File: src/rtl/random_ball_gen.sv
// ----------------------------------------------------------------------------
// random_ball_gen
//
// Sequential serve randomiser. On a request from the game-control FSM it draws
// a serve (location, velocity, angle) from a free-running Galois LFSR and holds
// the result until the consumer acknowledges it. Bounded rejection sampling
// keeps every field uniform inside its configured span; after MAX_TRIES
// consecutive rejections a fold-back value is used so a draw always finishes.
//
// Ports
//   clk           system clock
//   rst           synchronous active-high reset, overrides everything
//   en            LFSR advance enable (the LFSR runs in every FSM state)
//   mode          0 = random, 1 = fixed centre serve, 2/3 = random (reserved)
//   seed_load     load seed_in into the LFSR this cycle (priority over en)
//   seed_in       reseed value; zero is replaced by SEED
//   req           serve request, honoured only in IDLE
//   ack           consumer accepts the held result, honoured only in DONE
//   busy          high while a random draw is in progress
//   valid         high while a result is held stable on the data outputs
//   ball_location {x, y}
//   ball_velocity unsigned speed
//   ball_angle    two's-complement angle in -ANG_MAX..+ANG_MAX
// ----------------------------------------------------------------------------
module random_ball_gen #(
    parameter int                LFSR_W    = 16,
    parameter logic [LFSR_W-1:0] SEED      = 16'hACE1,
    parameter logic [LFSR_W-1:0] TAPS      = 16'hB400,
    parameter int                X_W       = 11,
    parameter int                Y_W       = 11,
    parameter int                X_BASE    = 0,
    parameter int                X_SPAN    = 183,
    parameter int                Y_BASE    = 0,
    parameter int                Y_SPAN    = 183,
    parameter int                VEL_W     = 16,
    parameter int                VEL_MIN   = 64,
    parameter int                VEL_BITS  = 8,
    parameter int                ANG_W     = 16,
    parameter int                ANG_MAX   = 45,
    parameter int                MAX_TRIES = 8
) (
    input  logic                 clk,
    input  logic                 rst,
    input  logic                 en,
    input  logic [1:0]           mode,
    input  logic                 seed_load,
    input  logic [LFSR_W-1:0]    seed_in,
    input  logic                 req,
    input  logic                 ack,
    output logic                 busy,
    output logic                 valid,
    output logic [X_W+Y_W-1:0]   ball_location,
    output logic [VEL_W-1:0]     ball_velocity,
    output logic [ANG_W-1:0]     ball_angle
);

    // ------------------------------------------------------------------------
    // Derived sizes. Each sample width is the smallest power-of-two window
    // covering its span, so a rejected sample s always satisfies
    // SPAN <= s < 2*SPAN and s - SPAN lands back inside the span.
    // ------------------------------------------------------------------------
    localparam int A_RANGE = 2 * ANG_MAX + 1;
    localparam int XB      = (X_SPAN  > 1) ? $clog2(X_SPAN)  : 1;
    localparam int YB      = (Y_SPAN  > 1) ? $clog2(Y_SPAN)  : 1;
    localparam int AB      = (A_RANGE > 1) ? $clog2(A_RANGE) : 1;
    localparam int TW      = (MAX_TRIES > 1) ? $clog2(MAX_TRIES) : 1;

    localparam logic [XB:0]   X_SPAN_C  = (XB+1)'(X_SPAN);
    localparam logic [XB-1:0] X_SPAN_T  = XB'(X_SPAN);
    localparam logic [YB:0]   Y_SPAN_C  = (YB+1)'(Y_SPAN);
    localparam logic [YB-1:0] Y_SPAN_T  = YB'(Y_SPAN);
    localparam logic [AB:0]   A_RANGE_C = (AB+1)'(A_RANGE);
    localparam logic [AB-1:0] A_RANGE_T = AB'(A_RANGE);
    localparam logic [TW-1:0] TRY_LAST  = TW'(MAX_TRIES - 1);

    localparam logic [X_W-1:0]   X_BASE_T   = X_W'(X_BASE);
    localparam logic [Y_W-1:0]   Y_BASE_T   = Y_W'(Y_BASE);
    localparam logic [X_W-1:0]   X_CENTRE   = X_W'(X_BASE + X_SPAN / 2);
    localparam logic [Y_W-1:0]   Y_CENTRE   = Y_W'(Y_BASE + Y_SPAN / 2);
    localparam logic [VEL_W-1:0] VEL_MIN_T  = VEL_W'(VEL_MIN);
    localparam logic [ANG_W-1:0] ANG_MAX_T  = ANG_W'(ANG_MAX);

    // ------------------------------------------------------------------------
    // Parameter sanity. These fire at elaboration so a bad parameter set can
    // never silently produce out-of-range coordinates or a stuck LFSR.
    // ------------------------------------------------------------------------
    generate
        if (X_BASE + X_SPAN - 1 >= (1 << X_W)) begin : g_bad_x_range
            $error("random_ball_gen: X_BASE+X_SPAN-1 does not fit in X_W bits");
        end
        if (Y_BASE + Y_SPAN - 1 >= (1 << Y_W)) begin : g_bad_y_range
            $error("random_ball_gen: Y_BASE+Y_SPAN-1 does not fit in Y_W bits");
        end
        if (SEED == '0) begin : g_bad_seed
            $error("random_ball_gen: SEED must be nonzero");
        end
        if (XB > LFSR_W || YB > LFSR_W || AB > LFSR_W || VEL_BITS > LFSR_W) begin : g_bad_sample
            $error("random_ball_gen: a sample field is wider than the LFSR");
        end
        if (MAX_TRIES < 1) begin : g_bad_tries
            $error("random_ball_gen: MAX_TRIES must be at least 1");
        end
    endgenerate

    typedef enum logic [2:0] {
        IDLE,
        GEN_X,
        GEN_Y,
        GEN_V,
        GEN_A,
        DONE
    } state_t;

    state_t              state;
    logic [LFSR_W-1:0]   lfsr;
    logic [LFSR_W-1:0]   lfsr_next;
    logic [TW-1:0]       try_cnt;
    logic [X_W-1:0]      x_val;
    logic [Y_W-1:0]      y_val;
    logic [VEL_W-1:0]    v_val;

    logic [XB-1:0]       x_sample;
    logic [YB-1:0]       y_sample;
    logic [AB-1:0]       a_sample;
    logic                x_hit;
    logic                y_hit;
    logic                a_hit;
    logic                last_try;
    logic [X_W-1:0]      x_pick;
    logic [Y_W-1:0]      y_pick;
    logic [AB-1:0]       a_pick;
    logic [ANG_W-1:0]    a_angle;
    logic [VEL_W-1:0]    v_draw;

    // ------------------------------------------------------------------------
    // Right-shifting Galois step: the bit falling out of the bottom decides
    // whether the feedback mask is folded into the shifted register.
    // ------------------------------------------------------------------------
    always_comb begin
        lfsr_next = (lfsr >> 1) ^ (lfsr[0] ? TAPS : '0);
    end

    // ------------------------------------------------------------------------
    // LFSR register. Reseeding wins over advancing, and a zero seed is swapped
    // for SEED because an all-zero Galois register would never leave zero.
    // ------------------------------------------------------------------------
    always_ff @(posedge clk) begin
        if (rst) begin
            lfsr <= SEED;
        end else if (seed_load) begin
            lfsr <= (seed_in == '0) ? SEED : seed_in;
        end else if (en) begin
            lfsr <= lfsr_next;
        end
    end

    // ------------------------------------------------------------------------
    // Per-field sampling. Each field takes the low bits of the current LFSR
    // word; a hit is accepted directly, otherwise the fold-back value s-SPAN
    // is prepared for the case where the try budget is exhausted.
    // ------------------------------------------------------------------------
    always_comb begin
        x_sample = lfsr[XB-1:0];
        y_sample = lfsr[YB-1:0];
        a_sample = lfsr[AB-1:0];

        x_hit    = {1'b0, x_sample} < X_SPAN_C;
        y_hit    = {1'b0, y_sample} < Y_SPAN_C;
        a_hit    = {1'b0, a_sample} < A_RANGE_C;
        last_try = (try_cnt == TRY_LAST);

        x_pick   = x_hit ? (X_BASE_T + X_W'(x_sample))
                         : (X_BASE_T + X_W'(x_sample - X_SPAN_T));
        y_pick   = y_hit ? (Y_BASE_T + Y_W'(y_sample))
                         : (Y_BASE_T + Y_W'(y_sample - Y_SPAN_T));
        a_pick   = a_hit ? a_sample : (a_sample - A_RANGE_T);

        // Zero-extend the 0..2*ANG_MAX index, then shift it to be centred on 0.
        a_angle  = ANG_W'(a_pick) - ANG_MAX_T;
        v_draw   = VEL_MIN_T + VEL_W'(lfsr[VEL_BITS-1:0]);
    end

    // ------------------------------------------------------------------------
    // Serve FSM with registered outputs. Partial results are staged in
    // x_val/y_val/v_val and only copied to the ports on entry to DONE, so the
    // consumer never sees a half-built serve. The held outputs stay on the
    // ports after ack until the next serve replaces them.
    // ------------------------------------------------------------------------
    always_ff @(posedge clk) begin
        if (rst) begin
            state         <= IDLE;
            busy          <= 1'b0;
            valid         <= 1'b0;
            try_cnt       <= '0;
            x_val         <= '0;
            y_val         <= '0;
            v_val         <= '0;
            ball_location <= '0;
            ball_velocity <= '0;
            ball_angle    <= '0;
        end else begin
            case (state)
                IDLE: begin
                    if (req) begin
                        try_cnt <= '0;
                        if (mode == 2'd1) begin
                            ball_location <= {X_CENTRE, Y_CENTRE};
                            ball_velocity <= VEL_MIN_T;
                            ball_angle    <= '0;
                            valid         <= 1'b1;
                            state         <= DONE;
                        end else begin
                            busy  <= 1'b1;
                            state <= GEN_X;
                        end
                    end
                end

                GEN_X: begin
                    if (x_hit || last_try) begin
                        x_val   <= x_pick;
                        try_cnt <= '0;
                        state   <= GEN_Y;
                    end else begin
                        try_cnt <= try_cnt + TW'(1);
                    end
                end

                GEN_Y: begin
                    if (y_hit || last_try) begin
                        y_val   <= y_pick;
                        try_cnt <= '0;
                        state   <= GEN_V;
                    end else begin
                        try_cnt <= try_cnt + TW'(1);
                    end
                end

                GEN_V: begin
                    v_val <= v_draw;
                    state <= GEN_A;
                end

                GEN_A: begin
                    if (a_hit || last_try) begin
                        ball_location <= {x_val, y_val};
                        ball_velocity <= v_val;
                        ball_angle    <= a_angle;
                        try_cnt       <= '0;
                        busy          <= 1'b0;
                        valid         <= 1'b1;
                        state         <= DONE;
                    end else begin
                        try_cnt <= try_cnt + TW'(1);
                    end
                end

                DONE: begin
                    // A req arriving with ack is dropped; the requester re-asserts.
                    if (ack) begin
                        valid <= 1'b0;
                        state <= IDLE;
                    end
                end

                default: begin
                    busy  <= 1'b0;
                    valid <= 1'b0;
                    state <= IDLE;
                end
            endcase
        end
    end

endmodule

File: config.mk
export PLATFORM = ihp-sg13g2
export DESIGN_NAME = random_ball_gen
export DESIGN_NICKNAME = d
export VERILOG_FILES = /design/src/rtl/random_ball_gen.sv
export SDC_FILE = /design/constraint.sdc
export NUM_CORES = 1
export LEC_CHECK = 0
export BUFFER_PORTS_ARGS = -buffer_cell sg13g2_buf_2
export CAP_MARGIN = 10
export CELL_PAD_IN_SITES_DETAIL_PLACEMENT = 1
export CELL_PAD_IN_SITES_GLOBAL_PLACEMENT = 1
export CORE_MARGIN = 24
export CORE_UTILIZATION = 30
export CTS_BUF_LIST = sg13g2_buf_4 sg13g2_buf_8
export CTS_CLUSTER_DIAMETER = 40
export DETAILED_ROUTE_END_ITERATION = 12
export GPL_ROUTABILITY_DRIVEN = 0
export GPL_TIMING_DRIVEN = 0
export PLACE_DENSITY_LB_ADDON = 0.1
export SKIP_LAST_GASP = 1
export SLEW_MARGIN = 25
export SYNTH_ARGS = -nofsm -noshare
export SYNTH_HDL_FRONTEND = slang
export SYNTH_SLANG_ARGS = --single-unit
File: constraint.sdc
create_clock -name clk -period 1 [get_ports clk]
set_input_delay 0.05 -clock clk [delete_from_list [all_inputs] [get_ports clk]]
set_output_delay 0.05 -clock clk [all_outputs]
set_load 0.01 [all_outputs]
-- Word-level counts from Yosys, hierarchy flattened
Index checks and enable logic that the tools add are counted.
- add/sub/neg operators: 5
- order comparisons: 2
- equal/unequal tests: 14
- mux-type cells: 38
- bitwise gates (word level): 3
- reductions and logical operators: 17
- operator list (cell ; count):
    $mux W16 ; 10
    $mux W22 ; 3
    $pmux W16 S2 ; 2
    $pmux W22 S2 ; 1
    $mux W3 ; 9
    $pmux W3 S6 ; 1
    $logic_not A16 Y1 ; 1
    $xor A15 B16 Y16 ; 1
    $ne A2 B2 Y1 const B ; 7
    $mux W11 ; 1
    $reduce_and A5 Y1 ; 2
    $add A7 B8 Y9 const A ; 1
    $eq A3 B3 Y1 const B ; 3
    $pmux W3 S3 ; 1
    $sub A8 B8 Y9 const B ; 1
    $lt A8 B8 Y1 const B ; 1
    $reduce_and A4 Y1 ; 2
    $sub A7 B6 Y8 const B ; 1
    $lt A7 B7 Y1 const B ; 1
    $mux W1 ; 7
    $mux W7 ; 1
    $sub A7 B7 Y7 const B ; 1
    $eq A3 B2 Y1 const B ; 2
    $reduce_and A2 Y1 ; 3
    13 further kinds ; 16
- bits in registers: 116
- input port bits: 24
- output and inout port bits: 56

-- Depth between registers and ports, before layout
Gate-level depths: netlist of the first run.
- word-level depth: 5
- gate-level depth with buffers: 8
- gate-level depth less buffers: 5

-- Worst setup path before layout of the first run
Ideal clock, no wire load.
- kind: register to register
- from: register lfsr[4]
- to: register ball_location[11]
- setup time: 0.138 ns
- arrival: 0.962 ns
- required time: 0.862 ns
- setup slack: -0.100 ns
- stages on the path, launching flop included: 9
- buffers on the path: 4
- period minus slack after synthesis: 1.100 ns
- cells stage by stage: dfrbpq_1 buf_8 nand2_2 a221oi_1 buf_2 a21oi_2 buf_8 buf_8 a221oi_1
- cells in the longest elaborated chain, start to end: 4
- RTL lines (element ; line ; source):
    start: declaration ; 115 ; logic [LFSR_W-1:0] lfsr;
    start signal: assignment ; 151 ; lfsr <= (seed_in == '0) ? SEED : seed_in;
    start signal: assignment ; 153 ; lfsr <= lfsr_next;
    $lt A7 B7 Y1 ; 169 ; a_hit = {1'b0, a_sample} < A_RANGE_C;
    $logic_or A1 B1 Y1 ; 245 ; if (a_hit || last_try) begin
    $ne A2 B2 Y1 (no source line) ; -- ;
    $reduce_and A4 Y1 (no source line) ; -- ;
    end signal: assignment ; 207 ; ball_location <= {X_CENTRE, Y_CENTRE};
    end signal: assignment ; 246 ; ball_location <= {x_val, y_val};
    end: declaration ; 52 ; output logic [X_W+Y_W-1:0] ball_location,
No other way between the ends.
A chain may end at the register's enable or synchronous reset.

-- Final worst setup path of the first run
- from: register lfsr[3]
- to: register ball_location[12]
The elaborated chain is that of the path after synthesis.

==> flow_metrics.tcl, run 1 <==
set metrics [dict create \
    first_iter_violations 175 \
    fin_crit_sh_pct 131.8 \
    grt_antenna_before_repair 0 \
    die-area_sq_um 45580 \
    r2r_slack_ps -320 \
    yosys.area_share.simple_pct 19.94 \
    p_leak_uw 0.9325 \
    clock_sinks 81 \
    status "complete, but fails checks" \
    clk_pin_slew_ps 30 \
    die_x_um 213.5 \
    hold_viol_final 0 \
    synth-seq-cells 81 \
    path_class "flip-flop to flip-flop" \
    coreArea_sq_um 26840 \
    crit_end "ball_location[12]$_SDFFE_PP0P_" \
    path_cells "buf_8 > nand2_2 > a221oi_1 > buf_2 > a21oi_2 > buf_8 > buf_16 > buf_16 > buf_16 > a221oi_1" \
    row_count 43 \
    seqCellArea_sq_um 3992 \
    synth_comb_area_leader "simple AND/OR/NAND/NOR gates" \
    cp_slowest_cell "dfrbpq_2" \
    worstMarginPinSlew_ps 190.9 \
    cp.arrival_ps 1410 \
    multiInputGateArea_sq_um 3594 \
    io_buffers 63 \
    setup_ws_ps -317.7 \
    worstReg2RegEnd "ball_location[12]$_SDFFE_PP0P_" \
    nFillCells 1911 \
    grt_pass1_vias 4973 \
    numCtsBuffers 17 \
    tapCellCount 0 \
    fin_worst_skew_ps 9.076 \
    synthMuxAreaShare_pct 2.871 \
    netlist_area_sq_um 8216 \
    p_per_area_nw_per_um2 870.6 \
    holdBufCountCts 0 \
    crit_required_ps 1090 \
    reg2reg_depth 10 \
    r2r-start "lfsr[3]$_SDFFE_PP0P_" \
    grt_setup_unrepaired "true" \
    worst_setup_path_start_kind "flip-flop" \
    violations "fanout limit, setup timing" \
    drc 0 \
    clk_path_buf_depth 2 \
    crit_start "lfsr[3]$_SDFFE_PP0P_" \
    drv_cap 0 \
    ys_types 34 \
    drv_fanout 1 \
    cts_tree "built" \
    setup_viol 57 \
    gr-total-overflow 0 \
    critPathMaxFanout 8 \
    min_from "seed_in[14]" \
    max_stage_delay_ps 190 \
    synth_warnings 1 \
    clkLatencyLatePin_ps 230 \
    synth.avg_cell_area_sq_um 15.30 \
    synth_xor_area_share_pct 1.414 \
    first_pass_iters 4 \
    grt_max_degree 17 \
    relSlewSlack_pct 92.39 \
    wl_per_cell_um 28.50 \
    yosysSeqAreaShare_pct 48.30 \
    grt.total_usage_pct 7.055 \
    tns_ps -12530 \
    h-tree-depth 4 \
    syn_to_final_growth_pct 45.98 \
    holdCritPathClass "primary input to flip-flop" \
    vias 4459 \
    die_height_um 213.5 \
    final_area_sq_um 11990 \
    maxClockFrequency_mhz 758.9 \
    layout.nets 842 \
    ioPinCount 80 \
    postRouteWirelength_mm 23.68 \
    ant_nets 0 \
    drive_gt1_share_pct 28.52 \
    end_kind "flip-flop" \
    synthCells 537 \
    grt_pass1_wl_mm 35.92 \
    start_util_pct 30.61 \
    viasPerCell 5.366 \
    cpMostUsedCell "buf_16" \
    slew_violations 0 \
    antennaDiodeCount 0 \
    ir_drop_v 0.009206 \
    synth_compound_area_share_pct 16.71 \
    root_buffer "buf_8" \
    post_dp_cell_area_sq_um 9785 \
    fin_crit_ps 1318 \
    detailed_place_hpwl_mm 17.59 \
]
registers in the layout, indices dropped and copies added (netlist names), 3 cells and up:
| name | cells |
|---|---|
| ball_angle | 7 |
| ball_location | 16 |
| ball_velocity | 9 |
| lfsr | 16 |
| state | 3 |
| try_cnt | 3 |
| v_val | 9 |
| x_val | 8 |
| y_val | 8 |
power by group:
group | total (uW) | switching, uW | internal [uW]
combinational | 3160 | 1430 | 1730
clock | 2240 | 959 | 1280
sequential | 5040 | 147 | 4890
placed cells by master (no fill, tap or decap), types with 23 or more instances in the layout:
| master | netlist | layout |
|---|---|---|
| tiehi | 1 | 81 |
| buf_2 | 13 | 95 |
| o21ai_1 | 42 | 42 |
| buf_8 | 7 | 53 |
| nor2_1 | 75 | 69 |
| a21oi_2 | 1 | 23 |
| buf_1 | 44 | 92 |
| inv_1 | 29 | 43 |
| dfrbpq_1 | 81 | 68 |
| nand2_1 | 44 | 27 |
| a21oi_1 | 56 | 34 |
critical path, delay by kind of cell, from the launching register on:
kind            cells  cell delay (ps)
compound gates      3              400
flops               1              190
simple gates        1               60
buf+inv             6              520
Yosys cell counts:
library cell / number / area, sq um
o21ai_1: 42 / 381.0
nand3_1: 12 / 108.9
dfrbpq_1: 81 / 3968
nor4_1: 6 / 65.32
nor4_2: 1 / 21.77
inv_1: 29 / 157.9
a21oi_2: 1 / 14.52
or4_1: 1 / 14.52
tielo: 1 / 7.258
nor3_1: 4 / 36.29
xnor2_1: 7 / 101.6
inv_2: 1 / 7.258
nand3b_1: 2 / 25.40
and3_1: 4 / 50.80
nor2_1: 75 / 544.3
xor2_1: 1 / 14.52
mux2_1: 13 / 235.9
nand2_2: 2 / 21.77
nor2b_1: 7 / 63.50
nand2b_1: 14 / 127.0
buf_4: 7 / 101.6
buf_8: 7 / 165.1
nand2_1: 44 / 319.3
buf_1: 44 / 319.3
a22oi_1: 21 / 227.8
nand4_1: 9 / 97.98
tiehi: 1 / 7.258
a21o_1: 3 / 38.10
or3_1: 4 / 50.80
buf_2: 13 / 117.9
or2_1: 4 / 36.29
a221oi_1: 14 / 203.2
and2_1: 6 / 54.43
a21oi_1: 56 / 508.0
metrics by stage:
step / total power (uW) / utilization, % / cells / setup WS [ps] / hold WS, ps
3_5_place_dp: 7102 / 36.46 / 731 / -900.4 / 257.2
6_report: 10440 / 44.69 / 831 / -317.7 / 22.16
5_1_grt: 10950 / 44.69 / 831 / -369.1 / 14.85
3_3_place_gp: 6982 / 35.40 / 692 / -286.9 / 243.2
2_1_floorplan: 6358 / - / 629 / -72.78 / 159.9
4_1_cts: 10390 / 43.72 / 822 / -304.0 / 2.991
worst min path at each step:
stage                                        to  slack [ps]  depth (start not counted)
after floorplan           lfsr[12]$_SDFFE_PP0P_         160                          2
after global placement    lfsr[12]$_SDFFE_PP0P_         240                          3
after detailed placement  lfsr[12]$_SDFFE_PP0P_         260                          3
after CTS                 lfsr[12]$_SDFFE_PP0P_           3                          3
after global routing       lfsr[3]$_SDFFE_PP0P_          10                          3
final                     lfsr[14]$_SDFFE_PP0P_          20                          3
repair_timing:
item	in CTS	in global routing
pin swaps	58	56
setup endpoints to repair	79	76
gates resized for setup	154	65
setup buffers	66	24
cell families after synthesis:
| kind of cell | Yosys count |
|---|---|
| buf+inv | 101 |
| flops | 81 |
| mux | 13 |
| simple gates | 195 |
| other cells | 2 |
| compound gates | 137 |
| xor+xnor | 8 |
per-layer routing:
metal / wire length, um / GRT usage, % / up-vias
Metal5: 18 / 0 / -
Metal3: 10240 / 11.13 / 73
Metal1: - / - / 2359
Metal4: 619 / 0.4791 / 2
Metal2: 12810 / 17.35 / 2025
cell type report:
cell class	instances	share of cell area [%]
clock inverter	15	0.6808
clock buffer	17	3.343
timing repair buffer	180	19.05
tie	94	5.688
multi-input combinational	353	29.97
buffer	61	6.566
sequential	81	33.28
inverter	30	1.422
No activity file was read; power rests on OpenSTA's default activity.
==> run 2: changes to the inputs <==
- CORE_MARGIN: 24 -> unset
- CORE_UTILIZATION: 30 -> 34
==> run 2 against run 1 <==
The flow still finishes with violations (fanout limit, setup timing). Final area shrank 1.2%. Sequential power barely moved. Utilization rose by 5.9 points. Clock power barely moved. Sequential share of layout area up 0.27 points. Cell count fell by 1.4%. Critical path depth increased by 2. Critical endpoint is now ball_location[13]$_SDFFE_PP0P_. Highest routed layer is now Metal4.
==> flow_metrics.tcl, run 2 (synthesis gave the netlist of run 1 again) <==
set metrics [dict create \
    status "complete, but fails checks" \
    violations "fanout limit, setup timing" \
    wl_metal4_um 701 \
    cts_tree "built" \
    setup_ws_ps -409.8 \
    worstReg2RegEnd "ball_location[13]$_SDFFE_PP0P_" \
    path_cells "buf_8 > buf_16 > buf_1 > buf_8 > a21o_1 > a21oi_2 > o21ai_1 > buf_8 > buf_16 > buf_16 > a22oi_1 > nor2_1" \
    viasPerCell 5.515 \
    drive_gt1_share_pct 27.35 \
    drv_cap 0 \
    reg2reg_depth 12 \
    die-area_sq_um 36270 \
    coreArea_sq_um 23440 \
    relSlewSlack_pct 92.19 \
    setup_viol 63 \
    antennaDiodeCount 0 \
    tns_ps -20300 \
    drv_fanout 1 \
    dp.cells 731 \
    slew_violations 0 \
    grt.total_usage_pct 8.249 \
    fin_crit_sh_pct 141.0 \
    hold_viol_final 0 \
    clk_path_buf_depth 2 \
    root_buffer "buf_8" \
    die_height_um 190.4 \
    h-tree-depth 4 \
    top_regs "ball_location (16), lfsr (16)" \
    numCtsBuffers 17 \
    fin_crit_ps 1410 \
    ir_drop_v 0.008101 \
    die_x_um 190.4 \
    vias 4517 \
    cp_slowest_cell "dfrbpq_1" \
    r2r-start "lfsr[0]$_SDFFE_PP1P_" \
    maxClockFrequency_mhz 709.3 \
    postRouteWirelength_mm 22.17 \
    grt_pass1_vias 4784 \
    p_per_area_nw_per_um2 872.6 \
    first_pass_iters 5 \
    gr-total-overflow 0 \
    tapCellCount 0 \
    layout.nets 830 \
    pre_cts_slack_ps -883.2 \
    path_class "flip-flop to flip-flop" \
    io_buffers 63 \
    clk_pin_slew_ps 40 \
    worst_setup_path_start_kind "flip-flop" \
    grt_pass1_wl_mm 33.70 \
    clkLatencyLatePin_ps 240 \
    row_count 40 \
    post_dp_cell_area_sq_um 9785 \
    wl_per_cell_um 27.07 \
    max_stage_delay_ps 190 \
    metal3_length_mm 9.716 \
    grt_antenna_before_repair 0 \
    r2r_slack_ps -410 \
    metal2_length_mm 11.76 \
    worstMarginPinSlew_ps 195.9 \
    whs_endpoint "lfsr[1]$_SDFFE_PP0P_" \
    start_util_pct 35.05 \
    fin_worst_skew_ps 5.903 \
    final_area_sq_um 11850 \
    critPathMaxFanout 8 \
    p_leak_uw 0.7249 \
    crit_required_ps 1100 \
    fin_cells 819 \
    detailed_place_hpwl_mm 16.52 \
    holdCritPathClass "primary input to flip-flop" \
    cp.arrival_ps 1510 \
    ioPinCount 80 \
    ant_nets 0 \
    end_kind "flip-flop" \
    final_common_cell "buf_2" \
    grt_setup_unrepaired "true" \
    drc 0 \
    grt_max_degree 17 \
    worstHoldPathCells 3 \
    clock_sinks 81 \
    min_from "seed_in[1]" \
    final_cell_mix "buf_2, buf_1, tiehi" \
    first_iter_violations 316 \
    syn_to_final_growth_pct 44.21 \
]
run 2: changes by cell type in the layout (fill, tap and decap cells not counted), sizes merged:
cell | previous run | this run
buf | 258 | 245
dlygate4sd3 | 0 | 1
run 2: where the power goes:
| group | total (uW) | internal [uW] | switching [uW] |
|---|---|---|---|
| logic | 3100 | 1690 | 1410 |
| clock network | 2230 | 1280 | 946 |
| registers | 5010 | 4880 | 127 |
| total | 10300 | 7860 | 2480 |
run 2: worst max-delay path by stage:
stage / start / to / slack (ps)
after detailed placement: lfsr[0]$_SDFFE_PP1P_ / ball_location[17]$_SDFFE_PP0P_ / -880
after global placement: try_cnt[1]$_SDFFE_PP0P_ / ball_location[11]$_SDFFE_PP0P_ / -280
after CTS: lfsr[0]$_SDFFE_PP1P_ / ball_location[11]$_SDFFE_PP0P_ / -360
final: lfsr[0]$_SDFFE_PP1P_ / ball_location[13]$_SDFFE_PP0P_ / -410
after global routing: lfsr[4]$_SDFFE_PP0P_ / ball_location[4]$_SDFFE_PP0P_ / -480
after floorplan: lfsr[3]$_SDFFE_PP0P_ / ball_location[11]$_SDFFE_PP0P_ / -70
run 2: final cells by class:
class	count	area, sq um
sequential	81	3975
buffer	69	919.9
timing repair buffer	160	2016
multi-input combinational	353	3605
fill	1642	11590
clock inverter	15	81.65
tie	94	682.2
inverter	30	166.9
clock buffer	17	401.0
run 2: repair_timing:
item / CTS / global route
setup buffers: 46 / 15
hold buffers: 1 / 0
gates resized for setup: 124 / 48
pin swaps: 38 / 41
hold endpoints to repair: 1 / 0
endpoints found under the setup margin: 80 / 77
run 2: critical path: cells and delay by family (launching register included):
family	cells	cell delay [ps]
DFF	1	190
AOI/OAI and AO/OA	4	410
and+or+nand+nor	1	90
buffers and inverters	7	600
run 2: routing by layer:
| metal | part of all wire, % | track usage [%] | vias up |
|---|---|---|---|
| Metal1 | - | - | 2322 |
| Metal2 | 53 | 20.80 | 2097 |
| Metal3 | 44 | 12.89 | 98 |
| Metal4 | 3.2 | 0.1597 | 0 |
| Metal5 | 0 | 0 | - |
run 2: stage by stage:
step,util (%),total power (uW),hold WS [ps]
3_5_place_dp,41.74,7081,258.8
6_report,50.54,10340,21.02
3_3_place_gp,40.53,6942,240.6
2_1_floorplan,-,6358,159.9
4_1_cts,48.51,10140,5.259
5_1_grt,50.54,10830,8.515
==> run 3: changes to the inputs <==
- ABC_AREA: unset -> 0
- CAP_MARGIN: 10 -> 20
- CTS_BUF_LIST: sg13g2_buf_4 sg13g2_buf_8 -> sg13g2_buf_8 sg13g2_buf_16
==> run 3 against run 2 <==
Fmax grew 1.7%. The run still ends with fanout limit, setup timing unresolved. Combinational power is essentially flat. Highest routed layer unchanged. Routed wire length grew 3.7%. Die area is the same. Critical path depth shrank 2. Critical path type unchanged.
==> flow_metrics.tcl, run 3 (synthesis gave the netlist of run 1 again) <==
set metrics [dict create \
    status "complete, but fails checks" \
    violations "fanout limit, setup timing" \
    clk_pin_slew_ps 30 \
    max_stage_delay_ps 190 \
    ant_nets 0 \
    ioPinCount 80 \
    first_pass_iters 4 \
    grt_max_degree 17 \
    critPathMaxFanout 4 \
    vias 4614 \
    power_uw 11730 \
    clk_path_buf_depth 2 \
    drv_cap 0 \
    fin_cells 837 \
    start_util_pct 35.05 \
    fin_crit_ps 1387 \
    drc 0 \
    clkLatencyLatePin_ps 310 \
    fin_crit_sh_pct 138.7 \
    drv_fanout 1 \
    holdCritPathClass "primary input to flip-flop" \
    nFillCells 1608 \
    postLayoutCoreUtil_pct 52.99 \
    die_x_um 190.4 \
    tapCellCount 0 \
    wl_metal4_um 541 \
    grt_setup_unrepaired "true" \
    grt_pass1_vias 4870 \
    first_iter_violations 269 \
    metal2_length_mm 12.58 \
    end_kind "flip-flop" \
    maxClockFrequency_mhz 721.1 \
    tns_ps -16280 \
    coreArea_sq_um 23440 \
    root_buffer "buf_8" \
    setup_ws_ps -386.7 \
    worst_setup_path_start_kind "flip-flop" \
    fin_worst_skew_ps 15.32 \
    clock_sinks 81 \
    detailed_place_hpwl_mm 16.52 \
    p_per_area_nw_per_um2 944.2 \
    h-tree-depth 4 \
    cts_tree "built" \
    layout.nets 848 \
    hold_viol_final 0 \
    p_leak_uw 0.7018 \
    metal3_length_mm 9.869 \
    wl_per_cell_um 27.47 \
    grt_antenna_before_repair 0 \
    viasPerCell 5.513 \
    drive_gt1_share_pct 26.16 \
    final_common_cell "buf_2" \
    numCtsBuffers 17 \
    top_regs "ball_location (16), lfsr (16)" \
    grt_pass1_wl_mm 34.50 \
    crit_required_ps 1180 \
    die-area_sq_um 36270 \
    postRouteWirelength_mm 22.99 \
    worstMarginPinSlew_ps 221.7 \
    relSlewSlack_pct 91.16 \
    slew_violations 0 \
    antennaDiodeCount 0 \
    dp.cells 731 \
    final_cell_mix "buf_2, buf_1, tiehi" \
    path_class "flip-flop to flip-flop" \
    syn_to_final_growth_pct 51.19 \
    gr-total-overflow 0 \
    io_buffers 63 \
    row_count 40 \
    grt.total_usage_pct 8.440 \
    ir_drop_v 0.009187 \
    r2r_slack_ps -390 \
    path_cells "buf_8 > buf_16 > buf_1 > buf_8 > nand3_1 > a22oi_1 > buf_4 > a22oi_1 > o21ai_1 > and2_1" \
    setup_viol 56 \
    die_height_um 190.4 \
    cp.arrival_ps 1570 \
    cp_slowest_cell "dfrbpq_1" \
]
## run 3: worst paths after layout
| path | startpoint | to | cells past startpoint |
|---|---|---|---|
| hold reg to reg | ball_angle[5]$_SDFFE_PP0P_ | ball_angle[5]$_SDFFE_PP0P_ | 2 |
| setup / recovery | lfsr[0]$_SDFFE_PP1P_ | try_cnt[2]$_SDFFE_PP0P_ | 10 |
| setup reg to reg | lfsr[0]$_SDFFE_PP1P_ | try_cnt[2]$_SDFFE_PP0P_ | 10 |
| hold / removal | seed_in[6] | lfsr[6]$_SDFFE_PP1P_ | 3 |
## run 3: where the power goes
part | internal [uW] | switching (uW) | total [uW]
registers | 4880 | 129 | 5010
logic | 1690 | 1440 | 3130
clock network | 2440 | 1150 | 3590
total | 9010 | 2720 | 11700
## run 3: final cells by class
cell class,count,area [sq um],area share [%]
buffer,69,943.5,7.596
clock buffer,17,749.3,6.033
clock inverter,15,81.65,0.6573
inverter,30,168.7,1.358
multi-input combinational,353,3593,28.92
sequential,81,3975,32.00
tie,94,682.2,5.492
timing repair buffer,178,2228,17.94
## run 3: worst max-delay path, delay by kind of cell (launching register included)
kind / cells / cell delay (ps)
and+or+nand+nor: 2 / 250
DFF: 1 / 190
buffers and inverters: 5 / 440
AOI/OAI and AO/OA: 3 / 390
## run 3: layer usage
metal | vias up | GRT usage (%) | part of all wire, %
Metal1 | 2362 | - | -
Metal2 | 2174 | 21.43 | 55
Metal3 | 78 | 13.14 | 43
Metal4 | 0 | 0.08602 | 2.4
Metal5 | - | 0 | 0
## run 3: per-stage QoR
| stage | hold WS [ps] | instance area, sq um | setup WS (ps) |
|---|---|---|---|
| 3_3_place_gp | 240.6 | 9502 | -276.3 |
| 6_report | 11.85 | 12420 | -386.7 |
| 4_1_cts | 16.12 | 11980 | -366.2 |
| 3_5_place_dp | 258.8 | 9785 | -883.2 |
| 5_1_grt | 38.01 | 12420 | -450.4 |
| 2_1_floorplan | 159.9 | 8930 | -72.78 |
## run 3: timing repair
item | CTS | global route
setup endpoints to repair | 78 | 79
pin swaps | 44 | 58
setup buffers | 47 | 25
hold endpoints to repair | 15 | 0
gates resized for setup | 118 | 63
hold buffers | 15 | 0
